<file path="src/rtl/clk_div_pkg.sv">
// Shared types and constants for the multi-channel clock divider.
// Channel state encoding and minimum legal divisor.
package clk_div_pkg;

  typedef enum logic [1:0] {
    IDLE     = 2'd0,
    RUN      = 2'd1,
    STOPPING = 2'd2
  } chan_state_t;

  localparam int MIN_DIV = 2;

endpackage

</file>
<file path="src/rtl/clk_div_chan.sv">
// One divider channel: state, counter, active/shadow divisor.
// Divisor switches only at a period wrap so clk_out never glitches.
module clk_div_chan
  import clk_div_pkg::*;
#(
  parameter int DIV_W       = 8,
  parameter int DEFAULT_DIV = 4
) (
  input  logic             clk,
  input  logic             reset,
  input  logic             en,
  input  logic             load_we,
  input  logic [DIV_W-1:0] load_div,
  output logic             pending,
  output logic             clk_out,
  output logic             tick,
  output logic             busy
);

  chan_state_t      state, state_n;
  logic [DIV_W-1:0] cnt, cnt_n;
  logic [DIV_W-1:0] div_a, div_a_n;
  logic [DIV_W-1:0] div_s, div_s_n;
  logic             pend_n;
  logic             wrap;
  logic             run_n;
  logic [DIV_W:0]   half_n;
  logic             clk_n;
  logic             tick_n;

  // Next state, counter, divisor and the outputs of the next cycle.
  always_comb begin
    state_n = state;
    cnt_n   = cnt;
    div_a_n = div_a;
    div_s_n = div_s;
    pend_n  = pending;
    wrap    = (cnt == div_a - 1'b1);
    case (state)
      IDLE: begin
        if (pending) begin
          div_a_n = div_s;
          pend_n  = 1'b0;
        end
        if (en) begin
          state_n = RUN;
          cnt_n   = '0;
        end
      end
      default: begin
        if (wrap) begin
          cnt_n   = '0;
          state_n = en ? RUN : IDLE;
          if (pending) begin
            div_a_n = div_s;
            pend_n  = 1'b0;
          end
        end else begin
          cnt_n   = cnt + 1'b1;
          state_n = en ? RUN : STOPPING;
        end
      end
    endcase
    if (load_we) begin
      div_s_n = load_div;
      pend_n  = 1'b1;
    end
    run_n  = (state_n != IDLE);
    half_n = ({1'b0, div_a_n} + 1'b1) >> 1;
    clk_n  = run_n && ({1'b0, cnt_n} < half_n);
    tick_n = run_n && (cnt_n == '0);
  end

  // Channel registers; clk_out and tick come straight from flops.
  always_ff @(posedge clk or posedge reset) begin
    if (reset) begin
      state   <= IDLE;
      cnt     <= '0;
      div_a   <= DIV_W'(DEFAULT_DIV);
      div_s   <= DIV_W'(DEFAULT_DIV);
      pending <= 1'b0;
      clk_out <= 1'b0;
      tick    <= 1'b0;
    end else begin
      state   <= state_n;
      cnt     <= cnt_n;
      div_a   <= div_a_n;
      div_s   <= div_s_n;
      pending <= pend_n;
      clk_out <= clk_n;
      tick    <= tick_n;
    end
  end

  assign busy = (state != IDLE);

endmodule

</file>
<file path="src/rtl/clk_div_multi.sv">
// Bank of independent clock-divider channels with one load port.
// Load decode, legality check and error pulse live here.
module clk_div_multi
  import clk_div_pkg::*;
#(
  parameter  int NUM_CH      = 2,
  parameter  int DIV_W       = 8,
  parameter  int DEFAULT_DIV = 4,
  localparam int CH_W        = (NUM_CH > 1) ? $clog2(NUM_CH) : 1
) (
  input  logic              clk,
  input  logic              reset,
  input  logic [NUM_CH-1:0] en,
  input  logic              load_valid,
  input  logic [CH_W-1:0]   load_ch,
  input  logic [DIV_W-1:0]  load_div,
  output logic              load_ready,
  output logic              load_err,
  output logic [NUM_CH-1:0] clk_out,
  output logic [NUM_CH-1:0] tick,
  output logic [NUM_CH-1:0] busy
);

  logic [NUM_CH-1:0] pending;
  logic              ch_ok;
  logic              div_ok;
  logic              accept;

  // Ready follows the addressed channel; unknown channels always accept.
  always_comb begin
    load_ready = 1'b1;
    for (int i = 0; i < NUM_CH; i++) begin
      if (int'(load_ch) == i) load_ready = !pending[i];
    end
  end

  assign ch_ok  = (int'(load_ch) < NUM_CH);
  assign div_ok = (load_div >= DIV_W'(MIN_DIV));
  assign accept = load_valid && load_ready;

  // Illegal accepted load pulses load_err for one cycle.
  always_ff @(posedge clk or posedge reset) begin
    if (reset) load_err <= 1'b0;
    else       load_err <= accept && !(ch_ok && div_ok);
  end

  for (genvar g = 0; g < NUM_CH; g++) begin : g_ch
    logic we;
    assign we = accept && ch_ok && div_ok && (int'(load_ch) == g);
    clk_div_chan #(
      .DIV_W       (DIV_W),
      .DEFAULT_DIV (DEFAULT_DIV)
    ) u_chan (
      .clk      (clk),
      .reset    (reset),
      .en       (en[g]),
      .load_we  (we),
      .load_div (load_div),
      .pending  (pending[g]),
      .clk_out  (clk_out[g]),
      .tick     (tick[g]),
      .busy     (busy[g])
    );
  end

endmodule

</file>
<file path="config.mk">
export PLATFORM = asap7
export DESIGN_NAME = clk_div_multi
export DESIGN_NICKNAME = d
export VERILOG_FILES = /design/src/rtl/clk_div_pkg.sv /design/src/rtl/clk_div_chan.sv /design/src/rtl/clk_div_multi.sv
export SDC_FILE = /design/constraint.sdc
export NUM_CORES = 1
export LEC_CHECK = 0
export BUFFER_PORTS_ARGS = -buffer_cell BUFx3_ASAP7_75t_R
export CELL_PAD_IN_SITES_DETAIL_PLACEMENT = 1
export CELL_PAD_IN_SITES_GLOBAL_PLACEMENT = 2
export CORE_ASPECT_RATIO = 1.2
export CORE_MARGIN = 2.5
export CORE_UTILIZATION = 39
export CORNER = BC
export DETAILED_ROUTE_END_ITERATION = 10
export PLACE_DENSITY_LB_ADDON = 0.12
export SYNTH_ARGS = -nofsm -noshare
export SYNTH_HDL_FRONTEND = slang
export SYNTH_HIERARCHICAL = 1
export SYNTH_MINIMUM_KEEP_SIZE = 0
export SYNTH_SLANG_ARGS = --single-unit
</file>
<file path="constraint.sdc">
# times in ps, capacitances in fF
create_clock -name clk -period 310 [get_ports clk]
set_clock_uncertainty 10 [all_clocks]
set_input_delay 15.5 -clock clk [delete_from_list [all_inputs] [get_ports clk]]
set_output_delay 15.5 -clock clk [all_outputs]
set_load 3 [all_outputs]
</file>
After elaboration in Yosys (flattened, before gate mapping)
Cells that the tools add are included.

Add/sub/neg operators: 6. Magnitude comparators: 3. Equality and inequality tests: 2. Mux-type cells: 29. Bitwise gates (word level): 1. Reductions and logical operators: 22.

Operators by type and width (count): two-way mux 8 bit (12); adder 8 x 1 -> 9 bit, second input constant (2); adder 8 x 1 -> 8 bit, second input constant (2); equality test 8 bit (2); zero test 8 bit (2); less-than comparator 8 bit (2); two-way mux 2 bit (8); subtractor 8 x 1 -> 8 bit, second input constant (2); logical AND 1 bit (9); two-way mux 1 bit (9); greater-or-equal comparator 8 x 2 -> 1 bit, second input constant (1); nonzero test 2 bit (4); nonzero test 3 bit (2); zero test 2 bit (2); zero test 1 bit (3); inverter 1 bit (1).

Register bits: 59. Input port bits: 14. Output and inout bits: 8. Word-level logic and storage cells: 78.

Logic depth before layout (Yosys ltp)
Gate-level depths: netlist of run 1.

Word-level depth: 7. Mapped depth: 13. Depth with buffers taken out: 12.

Modules after synthesis
Netlist of run 1, hierarchy kept.

By module, submodules not included: clk_div_chan (times used 2, cells each 221, area each 31.012 um^2, seq. area each 10.993 um^2); clk_div_multi (times used 1, cells each 15, area each 1.473 um^2, seq. area each 0.379 um^2).

Worst setup path after synthesis of run 1
OpenSTA, ideal clock, no wires.

Kind: reg2reg. From: register g_ch[0].u_chan.div_a[3]. To: register g_ch[0].u_chan.clk_out. Library setup time: 14.6 ps. Arrival time: 326.6 ps. Required time: 285.4 ps. Path slack: -41.2 ps. Stages on the path, launching flop included: 13. Path buffers: 1. Period minus slack after synthesis: 351.2 ps. Cells stage by stage: DFFASRHQNx1 > AND5x2 > AND5x1 > NOR3x1 > OR5x1 > BUFx6f > AOI211x1 > OA21x2 > AND2x2 > XNOR2x2 > AO222x2 > AOI21x1 > OA21x2.

Longest elaborated chain between the ends: 7. Elaborated cells between the ends (all ways): 13. Classes of those cells: add/sub (2); order compare (1); eq/ne (1); mux (7); reduce/logical (2).

Ends and longest elaborated chain: start: declaration (RTL line clk_div_chan.sv:22) `logic [DIV_W-1:0] div_a, div_a_n;`; start signal: assignment (RTL line clk_div_chan.sv:79) `div_a <= DIV_W'(DEFAULT_DIV);`; start signal: assignment (RTL line clk_div_chan.sv:87) `div_a <= div_a_n;`; subtractor 8 x 1 -> 8 bit (RTL line clk_div_chan.sv:38) `wrap = (cnt == div_a - 1'b1);`; equality test 8 bit (RTL line clk_div_chan.sv:38); two-way mux 8 bit (RTL line clk_div_chan.sv:51) `if (wrap) begin`; two-way mux 8 bit (RTL line clk_div_chan.sv:39) `case (state)`; adder 8 x 1 -> 9 bit (RTL line clk_div_chan.sv:69) `half_n = ({1'b0, div_a_n} + 1'b1) >> 1;`; less-than comparator 8 bit (RTL line clk_div_chan.sv:70) `clk_n = run_n && ({1'b0, cnt_n} < half_n);`; logical AND 1 bit (*) (RTL line clk_div_chan.sv:70); named net g_ch[0].u_chan.clk_n (RTL line clk_div_chan.sv:28) `logic clk_n;`; end signal: assignment (RTL line clk_div_chan.sv:90) `clk_out <= clk_n;`; end: declaration (RTL line clk_div_chan.sv:15) `output logic clk_out,`.

The timed path passes the listed nets; every way through them passes the cells marked *. A chain may end at the register's enable or synchronous reset.

Final worst setup path of run 1
From: register g_ch[0].u_chan.div_a[1]. To: register g_ch[0].u_chan.clk_out.

Same word-level chain as after synthesis.

==> out/metrics.cfg, run 1 <==
[cells_and_area]
multi_input_area_um2=38.43
fillers=1153
layout.nets=718
post-route-util_pct=54.91
final_cell_area_um2=87.38
area_delta_synth_final_pct=37.61
seqCellArea_um2=22.37
layout-drive-gt1-share_pct=51.69
diodes=0

[clocking]
cts_buffers=9
cts_buffer_depth=2
root_buffer=BUFx4
cts.clk_slew.worst_paths_ps=17
tritoncts=done
clk_latency_ps=47
htreeDepth=3
clock-sinks=59

[setup_path]
cp-start-kind=flip-flop
crit_type=flip-flop to flip-flop
required_ps=333
path_max_fanout=6
critPathArrivalTime_ps=372
crit_path_end_kind=flip-flop

[detailed_routing]
route.antenna.remaining_nets=0
top_layer=M5
wl_m4_um=52
route.detailed.drc=0
via_count=5177
drt-m2-wl_um=531
drt_first_pass_iters=4
drtIter0Drc=78
viasPerCell=6.391
avgRoutedWirePerCell_um=2.078
route.m3.wl_um=1028
routed_wl_um=1683

[synthesis]
synthAdderAreaFrac_pct=0.4133
syn_area_per_cell_um2=0.1389
synth_top_area_cell=DFFASRHQNx1
yosys.area_share.simple_pct=27.72
ys_warn_count=34
netlist_area_um2=63.50
synth_comb_area_leader=simple AND/OR/NAND/NOR gates
yosys-top-cells-area=DFFASRHQNx1 (35%), OA21x2 (5.6%), NAND2x1 (5.1%), XNOR2x2 (4.0%), AND2x2 (3.9%)
synth_seq_cells=59
synth_commonest_cells=DFFASRHQNx1 (59), INVx1 (54), NAND2x1 (37), OA21x2 (35), AND2x2 (28)
synth_most_common_cell=DFFASRHQNx1
ys.flop_type=DFFASRHQNx1
synth_top_area_share_pct=35.22
netlist_instances=457
async_flop_share_pct=100.0
synthXorXnorAreaFrac_pct=7.164
ys_types=41
yosysSeqAreaShare_pct=35.22
synth-compound-area-share_pct=23.35

[sta]
fin_crit_sh_pct=112.8
fin_ws_ps=-39.71
finalSetupViolations=4
slew_violations=0
final-hold-violation-count=0
slew_headroom_pct=58.26
post-route-min-period_ps=349.7
clock.fmax_ghz=2.860
rsz0062_at_grt=true
worstMarginPinSlew_ps=133.6

[placed_design]
place_congestion=0.5428
hpwl_um=1315
place_area_um2=78.83
port_buffers=21

[floorplan]
die_h_um=18.98
start_util_pct=39.90
die_x_um=16.65
core.rowCount=51
dieArea_um2=315.9
num_io_pins=22
core_area_um2=159.1

[global_route]
grt_pass1_vias=5279
grt_max_degree=21
grt_pass1_wl_um=2684
grt-ovfl-total=0
grt.total_usage_pct=6.612

[flow_run]
maxCapViolCount=0

[run_status]
status=finished, violations left
violations=setup timing

[pwr]
power_density_nw_per_um2=20280
leakagePower_uw=0.05543
peakVddDrop_uv=5246

[min_path]
min_path_type=input pin to flip-flop

## through the flow
stage / instances / power (µW) / hold WS (ps) / setup TNS (ps) / setup slack (ps)
6_report: 810 / 1772 / 4.974 / -141.3 / -39.71
5_1_grt: 810 / 1833 / 2.820 / -169.8 / -46.11
4_1_cts: 799 / 1745 / 2.082 / -143.6 / -42.66
3_5_place_dp: 722 / 1450 / 4.085 / -150.3 / -42.00
3_3_place_gp: 722 / 1438 / 3.944 / -143.4 / -38.63
2_1_floorplan: 513 / 1147 / -8.601 / -94.77 / -36.04
## worst max-delay path, stage by stage (launching register included)
cell	delay, ps
DFFASRHQNx1	51
BUFx6f	18
XNOR2x2	27
OR3x1	22
OA21x2	16
OR5x2	46
BUFx6f	19
AOI211x1	12
OA221x2	24
AND3x4	25
XNOR2x1	17
OR3x1	14
AO21x1	13
OA21x2	15
## sequential cells by signal, indices dropped and copies added (netlist names)
| name | count |
|---|---|
| g_ch.u_chan/cnt | 16 |
| g_ch.u_chan/tick | 2 |
| g_ch.u_chan/state | 4 |
| g_ch.u_chan/div_s | 16 |
| g_ch.u_chan/pending | 2 |
| g_ch.u_chan/clk_out | 2 |
| g_ch.u_chan/div_a | 16 |
| load_err | 1 |
## area by class of cell
class,instances,area share [%]
tie cells,59,2.953
flip-flops and latches,59,25.60
inverters,54,2.820
clock buffers,15,2.219
repair buffers,192,19.02
well taps,102,3.404
multi-input cells,329,43.98
## layer usage
metal	track usage, %	vias to the layer above
M1	-	2054
M2	10.97	2942
M3	16.83	137
M4	1.304	44
M5	2.336	0
M6	0	0
M7	0	-
## cells in the final DEF, fill, tap and decap left out, types with 7 or more instances in the layout
cell type / count
AOI21x1: 12
OR3x1: 23
NAND2x1: 37
AO21x1: 14
BUFx2: 52
NOR2x1: 13
OA211x2: 12
OR2x2: 9
OR4x1: 7
BUFx4: 9
AND4x1: 10
TIEHIx1: 59
BUFx6f: 9
XNOR2x2: 16
AND2x2: 22
INVx1: 48
XOR2x2: 8
DFFASRHQNx1: 59
OAI21x1: 8
OA21x2: 35
AND3x1: 21
BUFx3: 132
## power breakdown
| group | total [µW] | switching, µW | internal, µW |
|---|---|---|---|
| registers | 444 | 79.5 | 364 |
| logic | 1060 | 466 | 597 |
| clock network | 266 | 109 | 156 |
## cells by family (layout without fill, tap and decap cells)
logic type               Yosys count  in the layout
buffers and inverters             68            261
other                              3             59
flip-flops                        59             59
AO/OA/AOI/OAI                    119            119
adder cells (fa/ha/maj)            2              2
XOR/XNOR                          28             28
AND/OR/NAND/NOR                  178            180
## final timing paths
check / cells past startpoint / slack, ps / from / to
worst max register to register: 13 / -40 / g_ch[0].u_chan/div_a[1] / g_ch[0].u_chan/clk_out
worst max-delay path: 13 / -40 / g_ch[0].u_chan/div_a[1] / g_ch[0].u_chan/clk_out
worst min-delay path: 5 / 5 / load_valid / load_err
min in group asynchronous: 7 / 15 / reset / load_err
worst min register to register: 1 / 37 / g_ch[0].u_chan/div_s[7] / g_ch[0].u_chan/div_a[7]
max in group asynchronous: 7 / 186 / reset / g_ch[1].u_chan/div_a[2]
## timing repair
item                                    in CTS  in global routing
setup buffers                               10                 11
hold endpoints to repair                    55                  0
hold buffers                                50                  0
cloned                                       2                  0
gates resized for setup                     13                  9
endpoints found under the setup margin       4                  4
pin swaps                                   16                 20
(Power assumes the default switching activity.)
==> run 2, diff against run 1 <==
Settings changed: MAX_ROUTING_LAYER from default to M5.
==> out/metrics.cfg, run 2 (synthesis results as in run 1) <==
[sta]
finalSetupViolations=4  ; unchanged
worstMarginPinSlew_ps=133.0  ; was 133.6 ps
slew_violations=0  ; unchanged
rsz0062_at_grt=true  ; unchanged
post-route-min-period_ps=350.8  ; was 349.7 ps
hold_slack_ps=5.868  ; was 4.974 ps
fin_crit_sh_pct=113.2  ; was 112.8%
slew_headroom_pct=58.45  ; was 58.26%
final-hold-violation-count=0  ; unchanged
fin_ws_ps=-40.78  ; was -39.71 ps
clock.fmax_ghz=2.851  ; was 2.860 GHz

[cells_and_area]
layout.nets=708  ; was 718
area_delta_synth_final_pct=35.73  ; was 37.61%
layout-drive-gt1-share_pct=50.86  ; was 51.69%
largestRegisters=g_ch.u_chan/cnt (16), g_ch.u_chan/div_a (16), g_ch.u_chan/div_s (16)  ; unchanged
layout_common_cells=BUFx3 (125), DFFASRHQNx1 (59), TIEHIx1 (59), BUFx2 (52), INVx1 (48)  ; was BUFx3 (132), DFFASRHQNx1 (59), TIEHIx1 (59), BUFx2 (52), INVx1 (48)
layout_commonest_cell=BUFx3  ; unchanged
final_cell_area_um2=86.18  ; was 87.38 µm²
diodes=0  ; unchanged
post-route-util_pct=54.16  ; was 54.91%

[global_route]
grt_pass1_vias=5214  ; was 5,279
grt_max_degree=21  ; unchanged
grt-ovfl-total=0  ; unchanged
grt.total_usage_pct=8.526  ; was 6.612%
grt_pass1_wl_um=2652  ; was 2684 µm

[floorplan]
dieArea_um2=315.9  ; unchanged
core.rowCount=51  ; unchanged
die_h_um=18.98  ; unchanged
num_io_pins=22  ; unchanged
core_area_um2=159.1  ; unchanged
die_x_um=16.65  ; unchanged
start_util_pct=39.90  ; unchanged

[setup_path]
critPathArrivalTime_ps=382  ; was 372 ps
path_max_fanout=11  ; was 6
cp-start-kind=flip-flop  ; unchanged
crit_type=flip-flop to flip-flop  ; unchanged
required_ps=341  ; was 333 ps
crit_path_end_kind=flip-flop  ; unchanged

[clocking]
cts_buffers=9  ; unchanged
tritoncts=done  ; unchanged
htreeDepth=3  ; unchanged
cts.clk_slew.worst_paths_ps=15  ; was 17 ps
cts_buffer_depth=2  ; unchanged
clk_latency_ps=46  ; was 47 ps
root_buffer=BUFx4  ; unchanged
clock-sinks=59  ; unchanged

[detailed_routing]
wl_m4_um=47  ; was 52 µm
route.detailed.drc=0  ; unchanged
routed_wl_um=1682  ; was 1683 µm
drt_first_pass_iters=4  ; unchanged
drtIter0Drc=68  ; was 78
viasPerCell=6.436  ; was 6.391
via_count=5149  ; was 5,177
avgRoutedWirePerCell_um=2.103  ; was 2.078 µm
route.m3.wl_um=1059  ; was 1028 µm
drt-m2-wl_um=525  ; was 531 µm
route.antenna.remaining_nets=0  ; unchanged

[flow_run]
maxCapViolCount=0  ; unchanged

[min_path]
min_path_type=input pin to flip-flop  ; unchanged

[placed_design]
place_area_um2=79.01  ; was 78.83 µm²
place_ws_ps=-42.62  ; was -42.00 ps
place_congestion=0.5736  ; was 0.5428
port_buffers=21  ; unchanged
hpwl_um=1294  ; was 1315 µm

[pwr]
power_density_nw_per_um2=20360  ; was 20,280 nW/µm²
leakagePower_uw=0.05388  ; was 0.05543 µW
peakVddDrop_uv=3887  ; was 5246 µV

[run_status]
status=finished, violations left  ; unchanged
violations=setup timing  ; unchanged

-- run 2: layout make-up --
type / count / area [µm²]
fill: 1181 / 72.94
timing repair buffer: 182 / 15.60
sequential: 59 / 22.37
inverter: 54 / 2.464
multi-input combinational: 329 / 38.26
clock buffer: 15 / 1.939
tap: 102 / 2.974
tie: 59 / 2.581
-- run 2: routing by layer --
layer	up-vias	share of wire, %	track usage (%)
M2	2958	31	10.97
M7	-	0	-
M3	117	63	16.93
M5	0	3.0	2.134
M6	0	0	-
M4	41	2.8	0.9839
M1	2033	-	-
-- run 2: path summary, 6_finish.rpt --
kind                                         startpoint                       to  slack (ps)  cells after the start
worst max-delay path            g_ch[1].u_chan/div_a[1]   g_ch[1].u_chan/clk_out         -41                     13
min in group asynchronous                         reset                 load_err          16                      7
worst min-delay path                         load_valid                 load_err           6                      5
worst max register to register  g_ch[1].u_chan/div_a[1]   g_ch[1].u_chan/clk_out         -41                     13
max in group asynchronous                         reset  g_ch[1].u_chan/div_a[2]         186                      7
worst min register to register  g_ch[0].u_chan/div_s[5]  g_ch[0].u_chan/div_a[5]          35                      1
-- run 2: stage by stage --
stage	std cells	TNS (ps)	total power, µW
finish	800	-147.4	1755
global route	800	-181.4	1818
CTS	797	-138.6	1748
detailed placement	724	-150.7	1452
global placement	724	-143.8	1441
floorplan	513	-94.77	1147
-- run 2: power breakdown --
group	total [µW]	leakage (µW)	switching, µW	internal (µW)
logic	1050	0.0454	463	585
clock network	262	0.00161	105	156
registers	445	0.00685	80.3	365
total	1750	0.0539	649	1110
-- run 2: critical path, cell delays in order (launching register included) --
cell	delay (ps)
DFFASRHQNx1	47
BUFx3	20
XNOR2x2	26
OR3x1	23
OA21x2	15
OR5x1	35
BUFx6f	18
AND3x2	15
OA221x2	31
OR2x2	20
OA211x2	25
OA211x2	23
AO21x1	16
OA21x2	16
-- run 2: what timing repair did --
action	4_1_cts	5_1_grt
hold buffers	50	0
cloned	1	1
gates resized for setup	16	3
setup endpoints to repair	4	4
pin swaps	19	5
endpoints found under the hold margin	55	0
setup buffers	7	2
==> run 3, diff against run 2 <==
Settings changed: ABC_AREA from default to 1, CORE_UTILIZATION 39 to 38.
==> out/metrics.cfg, run 3 <==
[clocking]
tritoncts=done  ; unchanged
root_buffer=BUFx4  ; unchanged
cts_buffers=9  ; unchanged
cts_buffer_depth=2  ; unchanged
cts.clk_slew.worst_paths_ps=17  ; was 15 ps
htreeDepth=3  ; unchanged
clock-sinks=59  ; unchanged
clk_latency_ps=47  ; was 46 ps

[setup_path]
r2r_cells=21  ; was 13
critPathArrivalTime_ps=390  ; was 382 ps
cpMaxStageDelayCell=DFFASRHQNx1  ; unchanged
crit_chain=BUFx6f > NAND2x2 > NOR2x2 > NAND2x2 > NAND2x2 > XOR2x2 > NAND2x1 > OAI21x1 > BUFx6f > NAND2x2 > NAND2x1 > NOR2x1 > NAND2x2 > NOR2x1 > INVx1 > NAND2x1 > OAI21x1 > NOR2x1 > NAND2x1 > NOR2x1 > NOR2x2  ; was BUFx3 > XNOR2x2 > OR3x1 > OA21x2 > OR5x1 > BUFx6f > AND3x2 > OA221x2 > OR2x2 > OA211x2 > OA211x2 > AO21x1 > OA21x2
required_ps=334  ; was 341 ps
cp-start-kind=flip-flop  ; unchanged
cpMostUsedCell=NAND2x2
crit_cells=21  ; was 13
path_max_fanout=7  ; was 11
path_buf_inv=3  ; was 2
reg2reg_slack_ps=-56  ; was -41 ps
r2r-end=g_ch[1].u_chan/clk_out  ; unchanged
critPathTopFamily=simple AND/OR/NAND/NOR gates  ; was compound AO/OA/AOI/OAI gates
cpPeakStageDelay_ps=47  ; about the same
crit_path_end_kind=flip-flop  ; unchanged
crit_type=flip-flop to flip-flop  ; unchanged
r2r_start=g_ch[1].u_chan/div_a[0]  ; was g_ch[1].u_chan/div_a[1]

[cells_and_area]
layout-drive-gt1-share_pct=38.73  ; was 50.86%
layout.nets=905  ; was 708
final_cell_area_um2=104.1  ; was 86.18 µm²
fin_cells=1010  ; was 800
largestRegisters=g_ch.u_chan/cnt (16), g_ch.u_chan/div_a (16), g_ch.u_chan/div_s (16)  ; unchanged
diodes=0  ; unchanged
layout_commonest_cell=BUFx3  ; unchanged
area_delta_synth_final_pct=30.91  ; was 35.73%
layout_common_cells=BUFx3 (145), NAND2x1 (105), INVx1 (89), NOR2x1 (87)  ; was BUFx3 (125), DFFASRHQNx1 (59), TIEHIx1 (59), BUFx2 (52), INVx1 (48)

[pwr]
p_int_uw=1620  ; was 1106 µW
peakVddDrop_uv=5361  ; was 3887 µV
switching_share_pct=47.61  ; was 36.96%
power.clock.fraction_pct=8.7  ; was 14.9%
power_density_nw_per_um2=29730  ; was 20,360 nW/µm²
leakagePower_uw=0.06482  ; was 0.05388 µW
power_frac_seq_pct=15.3  ; was 25.4%
p_sw_uw=1473  ; was 648.6 µW
combPwrFrac_pct=76.0  ; was 59.7%

[floorplan]
start_util_pct=39.36  ; was 39.90%
dieArea_um2=379.4  ; was 315.9 µm²
num_io_pins=22  ; unchanged
die_h_um=20.84  ; was 18.98 µm
core.rowCount=57  ; was 51
core_area_um2=201.9  ; was 159.1 µm²
die_x_um=18.20  ; was 16.65 µm

[run_status]
status=finished, violations left  ; unchanged
violations=setup timing  ; unchanged

[sta]
fin_crit_sh_pct=118.1  ; was 113.2%
slew_headroom_pct=37.25  ; was 58.45%
clock.fmax_ghz=2.733  ; was 2.851 GHz
rsz0062_at_grt=true  ; unchanged
final-hold-violation-count=0  ; unchanged
worstMarginPinSlew_ps=200.8  ; was 133.0 ps
fin_ws_ps=-55.96  ; was -40.78 ps
finalSetupViolations=4  ; unchanged
setup_tns_ps=-148.4  ; was -147.4 ps
post-route-min-period_ps=366.0  ; was 350.8 ps
slew_violations=0  ; unchanged

[global_route]
grt_pass1_vias=5981  ; was 5,214
grt_max_degree=30  ; was 21
grt_pass1_wl_um=2932  ; was 2652 µm
grt.total_usage_pct=7.884  ; was 8.526%
grt-ovfl-total=0  ; unchanged

[detailed_routing]
avgRoutedWirePerCell_um=1.822  ; was 2.103 µm
routed_wl_um=1840  ; was 1682 µm
wl_m4_um=38  ; was 47 µm
route.detailed.drc=0  ; unchanged
via_count=5751  ; was 5,149
route.m3.wl_um=1171  ; was 1059 µm
drt-m2-wl_um=587  ; was 525 µm
route.antenna.remaining_nets=0  ; unchanged
drt_first_pass_iters=4  ; unchanged
drtIter0Drc=73  ; was 68
top_layer=M5  ; unchanged
viasPerCell=5.694  ; was 6.436

[synthesis]
ys.flop_type=DFFASRHQNx1  ; unchanged
synth_most_common_cell=NAND2x1  ; was DFFASRHQNx1
syn_area_per_cell_um2=0.1240  ; was 0.1389 µm²
netlist_area_um2=79.49  ; was 63.50 µm²
ys_types=33  ; was 41
synth_seq_cells=59  ; unchanged
synth_top_area_share_pct=28.14  ; was 35.22%
synth_commonest_cells=NAND2x1 (112), INVx1 (89), NOR2x1 (89), DFFASRHQNx1 (59), OAI21x1 (41)  ; was DFFASRHQNx1 (59), INVx1 (54), NAND2x1 (37), OA21x2 (35), AND2x2 (28)
netlist_instances=641  ; was 457
synth_top_area_cell=DFFASRHQNx1  ; unchanged
yosys-top-cells-area=DFFASRHQNx1 (28%), NAND2x1 (12%), NOR2x1 (9.8%), OAI21x1 (6.0%), NAND2x2 (5.9%)  ; was DFFASRHQNx1 (35%), OA21x2 (5.6%), NAND2x1 (5.1%), XNOR2x2 (4.0%), AND2x2 (3.9%)
ys_warn_count=34  ; unchanged
async_flop_share_pct=100.0  ; unchanged
yosysSeqAreaShare_pct=28.14  ; was 35.22%

[min_path]
hold_depth=5  ; unchanged
hold-path-endpoint=load_err  ; unchanged
min_path_type=input pin to flip-flop  ; unchanged
hp-start=load_ch  ; was load_valid

[placed_design]
place_area_um2=95.53  ; was 79.01 µm²
hpwl_um=1512  ; was 1294 µm
port_buffers=21  ; unchanged
placed_cells=925  ; was 724
place_congestion=0.5956  ; was 0.5736

[flow_run]
maxCapViolCount=0  ; unchanged

==> run 3: cell count changes after synthesis, sizes merged, moves of 22 or more <==
| cell | delta |
|---|---|
| INV | +48 |
| AND2 | -24 |
| NAND2 | +103 |
| OAI21 | +33 |
| AO21 | +22 |
| OR3 | -23 |
| NOR2 | +87 |
| OA21 | -23 |
==> run 3: cell type report <==
class / count / area, µm²
Clock buffer: 14 / 1.866
Clock inverter: 2 / 0.1604
Fill cell: 1474 / 97.89
Inverter: 102 / 4.695
Multi-Input combinational cell: 447 / 49.73
Sequential cell: 59 / 22.37
Tap cell: 114 / 3.324
Tie cell: 59 / 2.581
Timing Repair Buffer: 213 / 19.33
==> run 3: tightest hold or removal path, delay by kind of cell <==
kind,cells,cell delay (ps)
buffers and inverters,2,26
and+or+nand+nor,2,17
AOI/OAI and AO/OA,1,15
==> run 3: per-stage QoR <==
step	util (%)	total power [µW]	hold WS (ps)	setup slack, ps
finish	51.53	3093	4.323	-55.96
global route	51.53	3213	3.083	-69.28
CTS	51.08	3071	1.585	-55.02
detailed placement	47.30	2688	4.144	-70.72
global placement	47.30	2662	4.058	-64.68
floorplan	-	2179	-8.601	-41.37
==> run 3: timing repair <==
| item | CTS | global route |
|---|---|---|
| hold buffers | 48 | 0 |
| endpoints found under the hold margin | 33 | 0 |
| pin swaps | 19 | 19 |
| endpoints found under the setup margin | 5 | 5 |
| setup buffers | 16 | 4 |
| gates cloned | 1 | 0 |
| resized for setup | 11 | 9 |
==> run 3: kinds of logic (layout without fill, tap and decap cells) <==
| kind of cell | count (synthesis) | count (layout) | share of synthesized area [%] |
|---|---|---|---|
| buffers and inverters | 132 | 331 | 10.01 |
| XOR/XNOR | 28 | 28 | 5.723 |
| AND/OR/NAND/NOR | 292 | 292 | 38.72 |
| AO/OA/AOI/OAI | 127 | 127 | 17.24 |
| flip-flops | 59 | 59 | 28.14 |
| other | 3 | 59 | 0.1651 |
==> run 3: routing by layer <==
| metal | GRT usage, % | up-vias |
|---|---|---|
| M2 | 10.04 | 3218 |
| M7 | - | - |
| M1 | - | 2409 |
| M5 | 1.317 | 0 |
| M4 | 1.013 | 33 |
| M3 | 16.07 | 91 |
| M6 | - | 0 |
==> run 3: how the worst max path moves through the flow <==
stage / startpoint / to / slack (ps)
6_report: g_ch[1].u_chan/div_a[0] / g_ch[1].u_chan/clk_out / -56
5_1_grt: g_ch[0].u_chan/div_a[1] / g_ch[0].u_chan/clk_out / -69
4_1_cts: g_ch[1].u_chan/div_a[0] / g_ch[1].u_chan/clk_out / -55
3_5_place_dp: g_ch[1].u_chan/div_a[1] / g_ch[1].u_chan/clk_out / -71
3_3_place_gp: g_ch[1].u_chan/div_a[1] / g_ch[1].u_chan/clk_out / -65
2_1_floorplan: g_ch[0].u_chan/div_a[2] / g_ch[0].u_chan/clk_out / -41
==> run 3: power by group through the flow <==
stage | Sequential, µW | Combinational, µW | Clock, µW
2_1_floorplan | 475 | 1700 | 0
3_3_place_gp | 486 | 2180 | 0
3_5_place_dp | 488 | 2200 | 0
4_1_cts | 475 | 2320 | 274
5_1_grt | 479 | 2450 | 282
6_report | 472 | 2350 | 270
